[src/rtl/prince_inv_affine_serial.sv]
// prince_inv_affine_serial
// Nibble-serial inverse affine layer for a three-share masked PRINCE state.
// Each share sits in its own shift register. On every RUN cycle the lowest
// nibble is passed through the linear map L, which is followed by XOR 4'hA
// on share 1 only, and is then reinserted at the top. After NIBBLES cycles
// every nibble is back in its original position.
//
// Ports:
//   clk        rising-edge clock
//   rst        asynchronous active-high reset
//   start      load x1..x3 and begin (accepted in IDLE or DONE)
//   x1,x2,x3   input shares, 4*NIBBLES bits each
//   y1,y2,y3   output shares, driven straight from the share registers
//   busy       high while in RUN
//   done       one-cycle pulse when y1..y3 hold a complete result
module prince_inv_affine_serial #(
  parameter int NIBBLES = 16
) (
  input  logic                 clk,
  input  logic                 rst,
  input  logic                 start,
  input  logic [4*NIBBLES-1:0] x1,
  input  logic [4*NIBBLES-1:0] x2,
  input  logic [4*NIBBLES-1:0] x3,
  output logic [4*NIBBLES-1:0] y1,
  output logic [4*NIBBLES-1:0] y2,
  output logic [4*NIBBLES-1:0] y3,
  output logic                 busy,
  output logic                 done
);

  localparam int W  = 4 * NIBBLES;
  localparam int CW = (NIBBLES > 1) ? $clog2(NIBBLES) : 1;

  typedef enum logic [1:0] {S_IDLE, S_RUN, S_DONE} state_t;

  state_t          r_state, w_next;
  logic [CW-1:0]   r_cnt;
  logic [W-1:0]    r_s1, r_s2, r_s3;
  logic            r_busy, r_done;
  logic            w_load, w_last;

  function automatic logic [3:0] lmap(input logic [3:0] x);
    return {x[0], x[3] ^ x[0], x[2] ^ x[3], x[1] ^ x[2]};
  endfunction

  // Shift right by one nibble and insert the mapped nibble at the top.
  // Written as a shift/OR so that it also holds for NIBBLES == 1.
  function automatic logic [W-1:0] step(input logic [W-1:0] s, input logic [3:0] k);
    return (s >> 4) | (W'(lmap(s[3:0]) ^ k) << (W - 4));
  endfunction

  assign w_load = start && (r_state != S_RUN);
  assign w_last = (r_cnt == CW'(NIBBLES - 1));

  always_comb begin
    w_next = r_state;
    case (r_state)
      S_IDLE:  if (start) w_next = S_RUN;
      S_RUN:   if (w_last) w_next = S_DONE;
      S_DONE:  w_next = start ? S_RUN : S_IDLE;
      default: w_next = S_IDLE;
    endcase
  end

  always_ff @(posedge clk or posedge rst) begin
    if (rst) begin
      r_state <= S_IDLE;
      r_busy  <= 1'b0;
      r_done  <= 1'b0;
    end else begin
      r_state <= w_next;
      r_busy  <= (w_next == S_RUN);
      r_done  <= (w_next == S_DONE);
    end
  end

  always_ff @(posedge clk or posedge rst) begin
    if (rst) begin
      r_cnt <= '0;
    end else if (w_load) begin
      r_cnt <= '0;
    end else if (r_state == S_RUN) begin
      r_cnt <= w_last ? '0 : r_cnt + 1'b1;
    end
  end

  // Each share has its own register and update path; no share's bits mix with another's.
  always_ff @(posedge clk or posedge rst) begin
    if (rst) begin
      r_s1 <= '0;
      r_s2 <= '0;
      r_s3 <= '0;
    end else if (w_load) begin
      r_s1 <= x1;
      r_s2 <= x2;
      r_s3 <= x3;
    end else if (r_state == S_RUN) begin
      r_s1 <= step(r_s1, 4'hA);
      r_s2 <= step(r_s2, 4'h0);
      r_s3 <= step(r_s3, 4'h0);
    end
  end

  assign y1   = r_s1;
  assign y2   = r_s2;
  assign y3   = r_s3;
  assign busy = r_busy;
  assign done = r_done;

endmodule

[config.mk]
export PLATFORM = ihp-sg13g2
export DESIGN_NAME = prince_inv_affine_serial
export DESIGN_NICKNAME = d
export VERILOG_FILES = /design/src/rtl/prince_inv_affine_serial.sv
export SDC_FILE = /design/constraint.sdc
export NUM_CORES = 1
export LEC_CHECK = 0
export BUFFER_PORTS_ARGS = -buffer_cell sg13g2_buf_2
export CAP_MARGIN = 30
export CORE_ASPECT_RATIO = 0.7
export CORE_MARGIN = 22
export CORE_UTILIZATION = 45
export DETAILED_ROUTE_END_ITERATION = 10
export PLACE_DENSITY = 0.75
export SYNTH_ARGS = -nofsm -noshare
export SYNTH_HDL_FRONTEND = slang
export SYNTH_SLANG_ARGS = --single-unit
[constraint.sdc]
create_clock -name clk -period 5.1 [get_ports clk]
set_input_delay 0.51 -clock clk [delete_from_list [all_inputs] [get_ports clk]]
set_output_delay 0.51 -clock clk [all_outputs]
set_load 0.005 [all_outputs]
==> flow_metrics.tcl, run 1 <==
set metrics [dict create \
    core_area_sq_um 41900 \
    cts_hold_buffers 0 \
    ios 389 \
    drt_iter0_drc 366 \
    fmax_mhz 499 \
    start_util_pct 45.7 \
    fin_ws_ns 3.10 \
    gp_congestion 0.624 \
    start_kind "flop" \
    clk_pin_slew_ns 0.03 \
    synthMostInstantiatedCell "dfrbpq_1" \
    synth_cells 1072 \
    final_nets 1777 \
    synth-compound-area-share_pct 18.1 \
    grt_pass1_vias 9451 \
    area_delta_synth_final_pct 21.4 \
    finClkSkew_ns 0.00582 \
    violations "max-fanout violations" \
    row_count 45 \
    firstDrtPassIters 4 \
    setup_tns_ns 0 \
    ir_worst_vdd_v 0.00596 \
    cp.arrival_ns 2.25 \
    numPortBuffers 388 \
    viasPerCell 5.63 \
    power.static_leakage_nw 1320 \
    synthMuxAreaShare_pct 1.14 \
    synth_top_area_share_pct 50.7 \
    relSlewSlack_pct 90.5 \
    num_vias 8932 \
    maxSlewViolCount 0 \
    status "finished with violations" \
    routed.top_layer "Metal5" \
    yosys_warnings 1 \
    route.metal3.wl_microns 22800 \
    yosys.area_share.xor_xnor_pct 0.758 \
    fp.dieW_microns 291 \
    fp.dieH_microns 217 \
    grt_pass1_wl_microns 69600 \
    post-cts-setup-buffer-count 0 \
    period_minus_slack_ns 2.00 \
    yosys.area.top_type "dfrbpq_1" \
    worstHoldPathType "reg -> reg" \
    nFillCells 2327 \
    synth_area_leaders "dfrbpq_1 51%, o21ai_1 9.2%, a21oi_1 8.9%" \
    syn_area_sq_um 19100 \
    synth_commonest_cells "198 x dfrbpq_1, 194 x o21ai_1, 187 x a21oi_1" \
    synth_seq_cells 198 \
    well_tap_count 0 \
    synth-main-ff-cell "dfrbpq_1" \
    cts_made_buffers 49 \
    synth_comb_area_leader "simple AND/OR/NAND/NOR gates" \
    cts_buffer_depth 3 \
    cp_max_fo 8 \
    synthesis.nets 1267 \
    drt-metal2-wl_microns 23600 \
    totalWireLength_microns 47400 \
    yosysUniqueCellTypes 18 \
    powerDensity_nw_per_um2 294 \
    overflow 0 \
    required_ns 5.34 \
    fin_crit_sh_pct 39.3 \
    drive_gt1_share_pct 33.9 \
    drv_cap 0 \
    cts_sinks 198 \
    cts_resized 0 \
    synthSimpleGateAreaFrac_pct 18.3 \
    wl_metal4_microns 1000 \
    multi_input_comb_area_sq_um 7320 \
    drc_errors 0 \
    die_area_sq_um 62900 \
    cts_tree "done" \
    wire_per_inst_microns 29.9 \
    ys_seq_area_share_pct 50.7 \
    setup_viol 0 \
    cts-root-buf "buf_8" \
    antenna_found_initial 0 \
    clock_latency_ns 0.37 \
    end_kind "flop" \
    path_class "reg -> reg" \
    drv_fanout 1 \
    postRouteAntennaNets 0 \
    grt_max_degree 17 \
    max_slew.worst_pin.slew_ns 0.237 \
    dpl_worst_slack_ns 2.85 \
    hold_viol_final 0 \
    n_antenna_cell 0 \
    hpwl_microns 39700 \
    h-tree-depth 5 \
    rsz0062_at_grt "no" \
    synth_area_per_cell_sq_um 17.9 \
    regArea_sq_um 9700 \
    gr-usage-all-layers_pct 9.63 \
]
worst max-delay path, cell delays in order (launching register included):
cell and delay [ns]:
dfrbpq_1 0.21, nor2b_2 0.25, buf_1 0.22, buf_1 0.20, buf_1 0.18, buf_1 0.18
buf_1 0.17, buf_1 0.14, buf_1 0.17, nand2_1 0.09, o21ai_1 0.04
through the flow:
stage | cells | utilization [%] | power, mW | hold WS, ns | instance area, sq um
after floorplan | 1072 | - | 4.88 | 0.271 | 19100
after global placement | 1531 | 51.8 | 5.40 | 0.284 | 21700
after detailed placement | 1531 | 51.8 | 5.44 | 0.280 | 21700
after CTS | 1586 | 55.5 | 6.86 | 0.291 | 23200
after global routing | 1586 | 55.5 | 7.17 | 0.310 | 23200
final | 1586 | 55.5 | 6.82 | 0.290 | 23200
layout by cell type (no fill, tap or decap):
| cell | instances |
|---|---|
| nand2_2 | 100 |
| o21ai_1 | 194 |
| buf_8 | 33 |
| buf_1 | 158 |
| and3_1 | 2 |
| nand2_1 | 93 |
| nand2b_1 | 3 |
| mux2_1 | 12 |
| inv_1 | 7 |
| dfrbpq_1 | 198 |
| a21oi_1 | 187 |
| xnor2_1 | 8 |
| nand3b_1 | 2 |
| buf_2 | 388 |
| nor2b_2 | 1 |
| xor2_1 | 2 |
| buf_16 | 16 |
| nor2b_1 | 182 |
cell families after synthesis:
| group | Yosys count |
|---|---|
| buffers and inverters | 88 |
| DFF | 198 |
| xor gates and xnor gates | 10 |
| and+or+nand+nor | 383 |
| muxes | 12 |
| AOI/OAI and AO/OA | 381 |
power breakdown:
part,total [mW],switching [mW],internal [mW]
sequential,3.50,0.424,3.08
clock,1.41,0.471,0.935
combinational,1.91,0.953,0.960
final timing paths:
kind | from | end | slack [ns] | cells past startpoint
setup reg to reg | r_state[0]$_DFF_PP0_ | y3[45]$_DFFE_PP0P_ | 3.10 | 10
max in group asynchronous | rst | y3[16]$_DFFE_PP0P_ | 3.46 | 7
min in group asynchronous | rst | y2[11]$_DFFE_PP0P_ | 0.45 | 2
hold reg to reg | y3[32]$_DFFE_PP0P_ | y3[28]$_DFFE_PP0P_ | 0.29 | 2
hold / removal | y3[32]$_DFFE_PP0P_ | y3[28]$_DFFE_PP0P_ | 0.29 | 2
setup / recovery | r_state[0]$_DFF_PP0_ | y3[45]$_DFFE_PP0P_ | 3.10 | 10
flip-flops by register name, indices dropped and copies added, names as in the netlist:
| register | count |
|---|---|
| done | 1 |
| r_state | 1 |
| y2 | 64 |
| y3 | 64 |
| y1 | 64 |
| r_cnt | 4 |
per-layer routing:
| layer | track usage, % | vias to the layer above |
|---|---|---|
| Metal4 | 0.443 | 2 |
| Metal1 | - | 4782 |
| Metal5 | 0 | - |
| Metal2 | 21.8 | 4028 |
| Metal3 | 16.7 | 120 |
layout make-up:
class,count,share of cell area [%]
clock buffer,49,6.47
clock inverter,6,0.141
inverter,1,0.0234
multi-input combinational,786,31.5
sequential,198,41.7
timing repair buffer,546,20.1
Power figures use the tool's default switching activity.
==> run 2: changes to the inputs <==
--- a/config.mk
+++ b/config.mk
@@ -11,7 +11,7 @@
 export CORE_MARGIN = 22
 export CORE_UTILIZATION = 45
 export DETAILED_ROUTE_END_ITERATION = 10
-export PLACE_DENSITY = 0.75
+export PLACE_DENSITY = 0.78
 export SYNTH_ARGS = -nofsm -noshare
 export SYNTH_HDL_FRONTEND = slang
 export SYNTH_SLANG_ARGS = --single-unit
==> constraint.sdc (replaced) <==
create_clock -name clk -period 1.78 [get_ports clk]
set_input_delay 0.178 -clock clk [delete_from_list [all_inputs] [get_ports clk]]
set_output_delay 0.178 -clock clk [all_outputs]
set_load 0.005 [all_outputs]
==> run 2 against run 1 <==
  * Combinational power rose to 3.1 times the previous value
  * Largest cell class unchanged
  * Sequential power grew to 2.9 times the previous value
  * Final cell count up 7.3%
  * Critical path depth down 4
  * The run still ends with max-fanout violations unresolved
  * Wire length is 6.2% higher
  * First-iteration DRC count up 28%
  * Clock power grew to 2.9 times the previous value
  * Sequential share of layout area shrank 3.0 points
==> flow_metrics.tcl, run 2 (same netlist as run 1, synthesis figures left out) <==
set metrics [dict create \
    ios 389 \
    worstHoldPathType "in -> reg" \
    drc_errors 0 \
    nFillCells 2122 \
    grt_max_degree 17 \
    reg2reg_depth 6 \
    max_slew.worst_pin.slew_ns 0.313 \
    row_count 45 \
    drv_cap 0 \
    gp_congestion 0.622 \
    worstHoldStart "x3[15]" \
    power.internal_mw 14.5 \
    viasPerCell 5.71 \
    cp.arrival_ns 1.52 \
    final_core_util_pct 59.7 \
    cts_sinks 198 \
    dp.cells 1563 \
    totalWireLength_microns 50400 \
    fin_crit_sh_pct 72.2 \
    required_ns 2.02 \
    p_clk_share_pct 20.2 \
    fmax_mhz 778 \
    core_area_sq_um 41900 \
    fp.dieH_microns 217 \
    drv_fanout 1 \
    numPortBuffers 388 \
    clk_pin_slew_ns 0.03 \
    well_tap_count 0 \
    ir_worst_vdd_v 0.0217 \
    maxSlewViolCount 0 \
    final_cell_mix "406 x buf_2, 198 x dfrbpq_1, 194 x o21ai_1" \
    grt_pass1_wl_microns 73400 \
    cts_buffer_depth 3 \
    cts_made_buffers 49 \
    seq_power_share_pct 50.5 \
    p_switching_mw 5.49 \
    firstDrtPassIters 4 \
    postRouteAntennaNets 0 \
    cts_tree "done" \
    drt_iter0_drc 467 \
    period_minus_slack_ns 1.29 \
    p_sw_share_pct 27.4 \
    hpwl_microns 39800 \
    die_area_sq_um 62900 \
    setup_tns_ns 0 \
    dpl_worst_slack_ns 0.496 \
    relSlewSlack_pct 87.5 \
    antenna_found_initial 0 \
    grt_pass1_vias 9817 \
    setup_viol 0 \
    stdcell_count 1701 \
    fp.dieW_microns 291 \
    start_kind "flop" \
    violations "max-fanout violations" \
    cp-startpoint "r_state[0]$_DFF_PP0_" \
    start_util_pct 45.7 \
    n_antenna_cell 0 \
    wire_per_inst_microns 29.6 \
    pwr-share-comb_pct 29.3 \
    drive_gt1_share_pct 33.6 \
    h-tree-depth 5 \
    r2r-start "r_state[0]$_DFF_PP0_" \
    finClkSkew_ns 0.0124 \
    area_delta_synth_final_pct 30.7 \
    cts-root-buf "buf_8" \
    num_vias 9705 \
    hold_path_depth 3 \
    gr-usage-all-layers_pct 10.1 \
    path_class "reg -> reg" \
    post-cts-setup-buffer-count 0 \
    rsz0062_at_grt "no" \
    overflow 0 \
    hold_viol_final 0 \
    end_kind "flop" \
    status "finished with violations" \
    clock_latency_ns 0.38 \
    power.static_leakage_nw 1270 \
    cp_max_fo 8 \
    fin_ws_ns 0.494 \
    final_common_cell "buf_2" \
    final_nets 1892 \
    powerDensity_nw_per_um2 801 \
]
[run 2: cell type report]
class	instances	area (sq um)	area share (%)
Multi-Input combinational cell	786	7320	29.3
Inverter	1	10.9	0.0435
Sequential cell	198	9700	38.8
Clock inverter	6	32.7	0.131
Clock buffer	49	1500	6.01
Timing Repair Buffer	661	6450	25.8
[run 2: timing repair]
item,4_1_cts,5_1_grt
gates resized for setup,0,0
hold endpoints to repair,63,20
hold buffers,63,20
[run 2: per-stage QoR]
step | hold WS, ns | power [mW] | cell area, sq um
floorplan | 0.271 | 13.9 | 19100
global placement | 0.281 | 15.7 | 22100
detailed placement | 0.279 | 15.9 | 22100
CTS | 0.00000866 | 20.0 | 24700
global route | -0.00755 | 21.0 | 25000
finish | 0.0202 | 20.0 | 25000
[run 2: layer usage]
metal	wire (microns)	global-route usage (%)
Metal2	26600	24.5
Metal4	1130	0.0681
Metal5	0	0
Metal3	22700	16.6
[run 2: power groups by stage]
stage          logic (mW)  clock network [mW]  registers (mW)
4_1_cts              5.84                4.09            10.1
3_3_place_gp         5.55                   0            10.1
6_report             5.88                4.05            10.1
2_1_floorplan        4.22                   0            9.70
5_1_grt              6.43                4.26            10.3
3_5_place_dp         5.72                   0            10.1
[run 2: critical path, stage by stage (launching register included)]
cell	delay, ns
dfrbpq_1	0.20
nor2b_2	0.31
buf_4	0.20
buf_1	0.14
buf_1	0.16
nand2_1	0.09
o21ai_1	0.06
[run 2: worst paths after layout]
check / to / slack, ns
worst max-delay path: y3[23]$_DFFE_PP0P_ / 0.49
worst min-delay path: y3[15]$_DFFE_PP0P_ / 0.02
worst max register to register: y3[23]$_DFFE_PP0P_ / 0.49
worst min register to register: y2[55]$_DFFE_PP0P_ / 0.29
max in group asynchronous: y2[5]$_DFFE_PP0P_ / 1.10
min in group asynchronous: y3[47]$_DFFE_PP0P_ / 0.18
==> run 3: changes to the inputs <==
--- a/config.mk
+++ b/config.mk
@@ -5,6 +5,7 @@
 export SDC_FILE = /design/constraint.sdc
 export NUM_CORES = 1
 export LEC_CHECK = 0
+export ABC_AREA = 1
 export BUFFER_PORTS_ARGS = -buffer_cell sg13g2_buf_2
 export CAP_MARGIN = 30
 export CORE_ASPECT_RATIO = 0.7
==> constraint.sdc (replaced) <==
create_clock -name clk -period 1.1 [get_ports clk]
set_input_delay 0.11 -clock clk [delete_from_list [all_inputs] [get_ports clk]]
set_output_delay 0.11 -clock clk [all_outputs]
set_load 0.005 [all_outputs]
==> run 3 against run 2 <==
  * Sequential power grew 66%
  * The run still ends with max-fanout violations unresolved
  * Wire length grew 13%
  * Largest cell class unchanged
  * Sequential share of layout area shrank 2.9 points
  * First-iteration DRC count grew 40%
  * Largest power group unchanged
  * Non-clock buffer count grew 81
==> flow_metrics.tcl, run 3 <==
set metrics [dict create \
    status "finished with violations" \
    violations "max-fanout violations" \
    cp.arrival_ns 1.26 \
    fmax_mhz 969 \
    cp_max_fo 8 \
    max_slew.worst_pin.slew_ns 0.224 \
    yosys.area_share.xor_xnor_pct 0.385 \
    ios 389 \
    power.static_leakage_nw 1180 \
    cts_tree "done" \
    start_util_pct 45.4 \
    place_area_sq_um 22300 \
    synth_top_area_share_pct 51.5 \
    grt_pass1_wl_microns 83500 \
    fp.dieH_microns 215 \
    relSlewSlack_pct 91.1 \
    fin_area_sq_um 27100 \
    yosys.area.top_type "dfrbpq_1" \
    dpl_worst_slack_ns 0.00990 \
    final_nets 1995 \
    final_common_cell "buf_2" \
    setup_viol 0 \
    synthMuxAreaShare_pct 0 \
    fp.dieW_microns 289 \
    period_minus_slack_ns 1.03 \
    overflow 0 \
    powerDensity_nw_per_um2 1220 \
    syn_area_sq_um 18800 \
    cpPeakStageDelay_ns 0.19 \
    n_antenna_cell 0 \
    synth_comb_area_leader "simple AND/OR/NAND/NOR gates" \
    postRouteAntennaNets 0 \
    total_power_mw 33.0 \
    drt_iter0_drc 656 \
    yosys_warnings 1 \
    gr-usage-all-layers_pct 11.8 \
    num_vias 10349 \
    fin_ws_ns 0.0682 \
    cts-root-buf "buf_8" \
    wire_per_inst_microns 31.5 \
    synthMostInstantiatedCell "nand2_2" \
    start_kind "flop" \
    well_tap_count 0 \
    synth_area_leaders "dfrbpq_1 51%, nand2_2 17%, nand2_1 11%" \
    synth-compound-area-share_pct 0.241 \
    path_class "reg -> reg" \
    viasPerCell 5.74 \
    cts_made_buffers 49 \
    final_cell_mix "433 x buf_2, 291 x nand2_2, 285 x nand2_1" \
    cts_buffer_depth 3 \
    final_core_util_pct 65.1 \
    gp_congestion 0.622 \
    ir_worst_vdd_v 0.0471 \
    drv_cap 0 \
    grt_max_degree 17 \
    path_common_cell "buf_8" \
    cp_cell_sequence "nor2b_2, nor2_2, buf_8, buf_8, buf_2, nand2_2, nand3_1" \
    synth_seq_cells 198 \
    rsz0062_at_grt "yes" \
    end_kind "flop" \
    clk_pin_slew_ns 0.03 \
    regArea_sq_um 9700 \
    drv_fanout 1 \
    synth-main-ff-cell "dfrbpq_1" \
    antenna_found_initial 0 \
    nFillCells 1914 \
    core_area_sq_um 41600 \
    yosysUniqueCellTypes 21 \
    maxSlewViolCount 0 \
    r2r-start "r_state[0]$_DFF_PP0_" \
    h-tree-depth 5 \
    row_count 45 \
    numPortBuffers 388 \
    clock_latency_ns 0.37 \
    drc_errors 0 \
    finClkSkew_ns 0.00773 \
    firstDrtPassIters 5 \
    slowest_stage "dfrbpq_1" \
    drive_gt1_share_pct 45.2 \
    required_ns 1.33 \
    hold-worst-slack_ns 0.0841 \
    multi_input_comb_area_sq_um 7330 \
    area_delta_synth_final_pct 43.6 \
    worstHoldPathType "in -> async" \
    totalWireLength_microns 56800 \
    die_area_sq_um 62100 \
    synth_commonest_cells "291 x nand2_2, 285 x nand2_1, 198 x dfrbpq_1" \
    fin_crit_sh_pct 93.8 \
    synthSimpleGateAreaFrac_pct 38.2 \
    cts_sinks 198 \
    ys_seq_area_share_pct 51.5 \
    synth_cells 1071 \
    hpwl_microns 40900 \
    cp-startpoint "r_state[0]$_DFF_PP0_" \
    hold_viol_final 0 \
    synth_area_per_cell_sq_um 17.6 \
    grt_pass1_vias 10542 \
    synthesis.nets 1266 \
]
==> run 3: cell families after synthesis <==
| group | count (synthesis) |
|---|---|
| DFF | 198 |
| buffers and inverters | 69 |
| xor gates and xnor gates | 5 |
| AOI/OAI and AO/OA | 5 |
| and+or+nand+nor | 794 |
==> run 3: path summary, 6_finish.rpt <==
path                                        endpoint  slack, ns  depth (start not counted)
min in group clk                  y3[15]$_DFFE_PP0P_       0.29                          4
worst min-delay path              y2[45]$_DFFE_PP0P_       0.08                          3
worst max-delay path              y3[46]$_DFFE_PP0P_       0.07                          7
worst max register to register    y3[46]$_DFFE_PP0P_       0.07                          7
worst min register to register  r_cnt[0]$_DFFE_PP0P_       0.30                          1
max in group asynchronous          y2[7]$_DFFE_PP0P_       0.51                          5
==> run 3: worst max-delay path, delay by kind of cell, from the launching register on <==
| family | cells | cell delay (ns) |
|---|---|---|
| buf+inv | 3 | 0.31 |
| flops | 1 | 0.19 |
| simple gates | 4 | 0.37 |
==> run 3: what timing repair did <==
item	CTS	global route
hold buffers	193	0
resized for setup	1	14
pin swaps	0	1
setup buffers	0	1
endpoints found under the setup margin	2	61
endpoints found under the hold margin	193	0
gates cloned	0	0
==> run 3: layout make-up <==
type                            instances  share of cell area, %
Timing Repair Buffer                  742                   31.2
Inverter                                5                  0.168
Clock buffer                           49                   5.56
Multi-Input combinational cell        804                   27.1
Clock inverter                          6                  0.121
Sequential cell                       198                   35.8
==> run 3: where the power goes <==
part | switching (mW) | internal (mW)
combinational | 4.83 | 4.87
clock | 2.24 | 4.33
sequential | 2.29 | 14.5
total | 9.36 | 23.7
==> run 3: per-layer routing <==
metal / track usage [%] / share of wire (%) / wire, microns / vias up
Metal4: 0.914 / 6.4 / 3660 / 8
Metal5: 0 / 0.17 / 97 / -
Metal2: 30.4 / 52 / 29500 / 4844
Metal3: 17.8 / 42 / 23600 / 445
Metal1: - / - / - / 5052
==> run 3: stage by stage <==
step | cells | setup TNS [ns]
after global routing | 1804 | -0.0139
after CTS | 1803 | 0
after global placement | 1553 | 0
final | 1804 | 0
after floorplan | 1071 | 0
after detailed placement | 1555 | 0
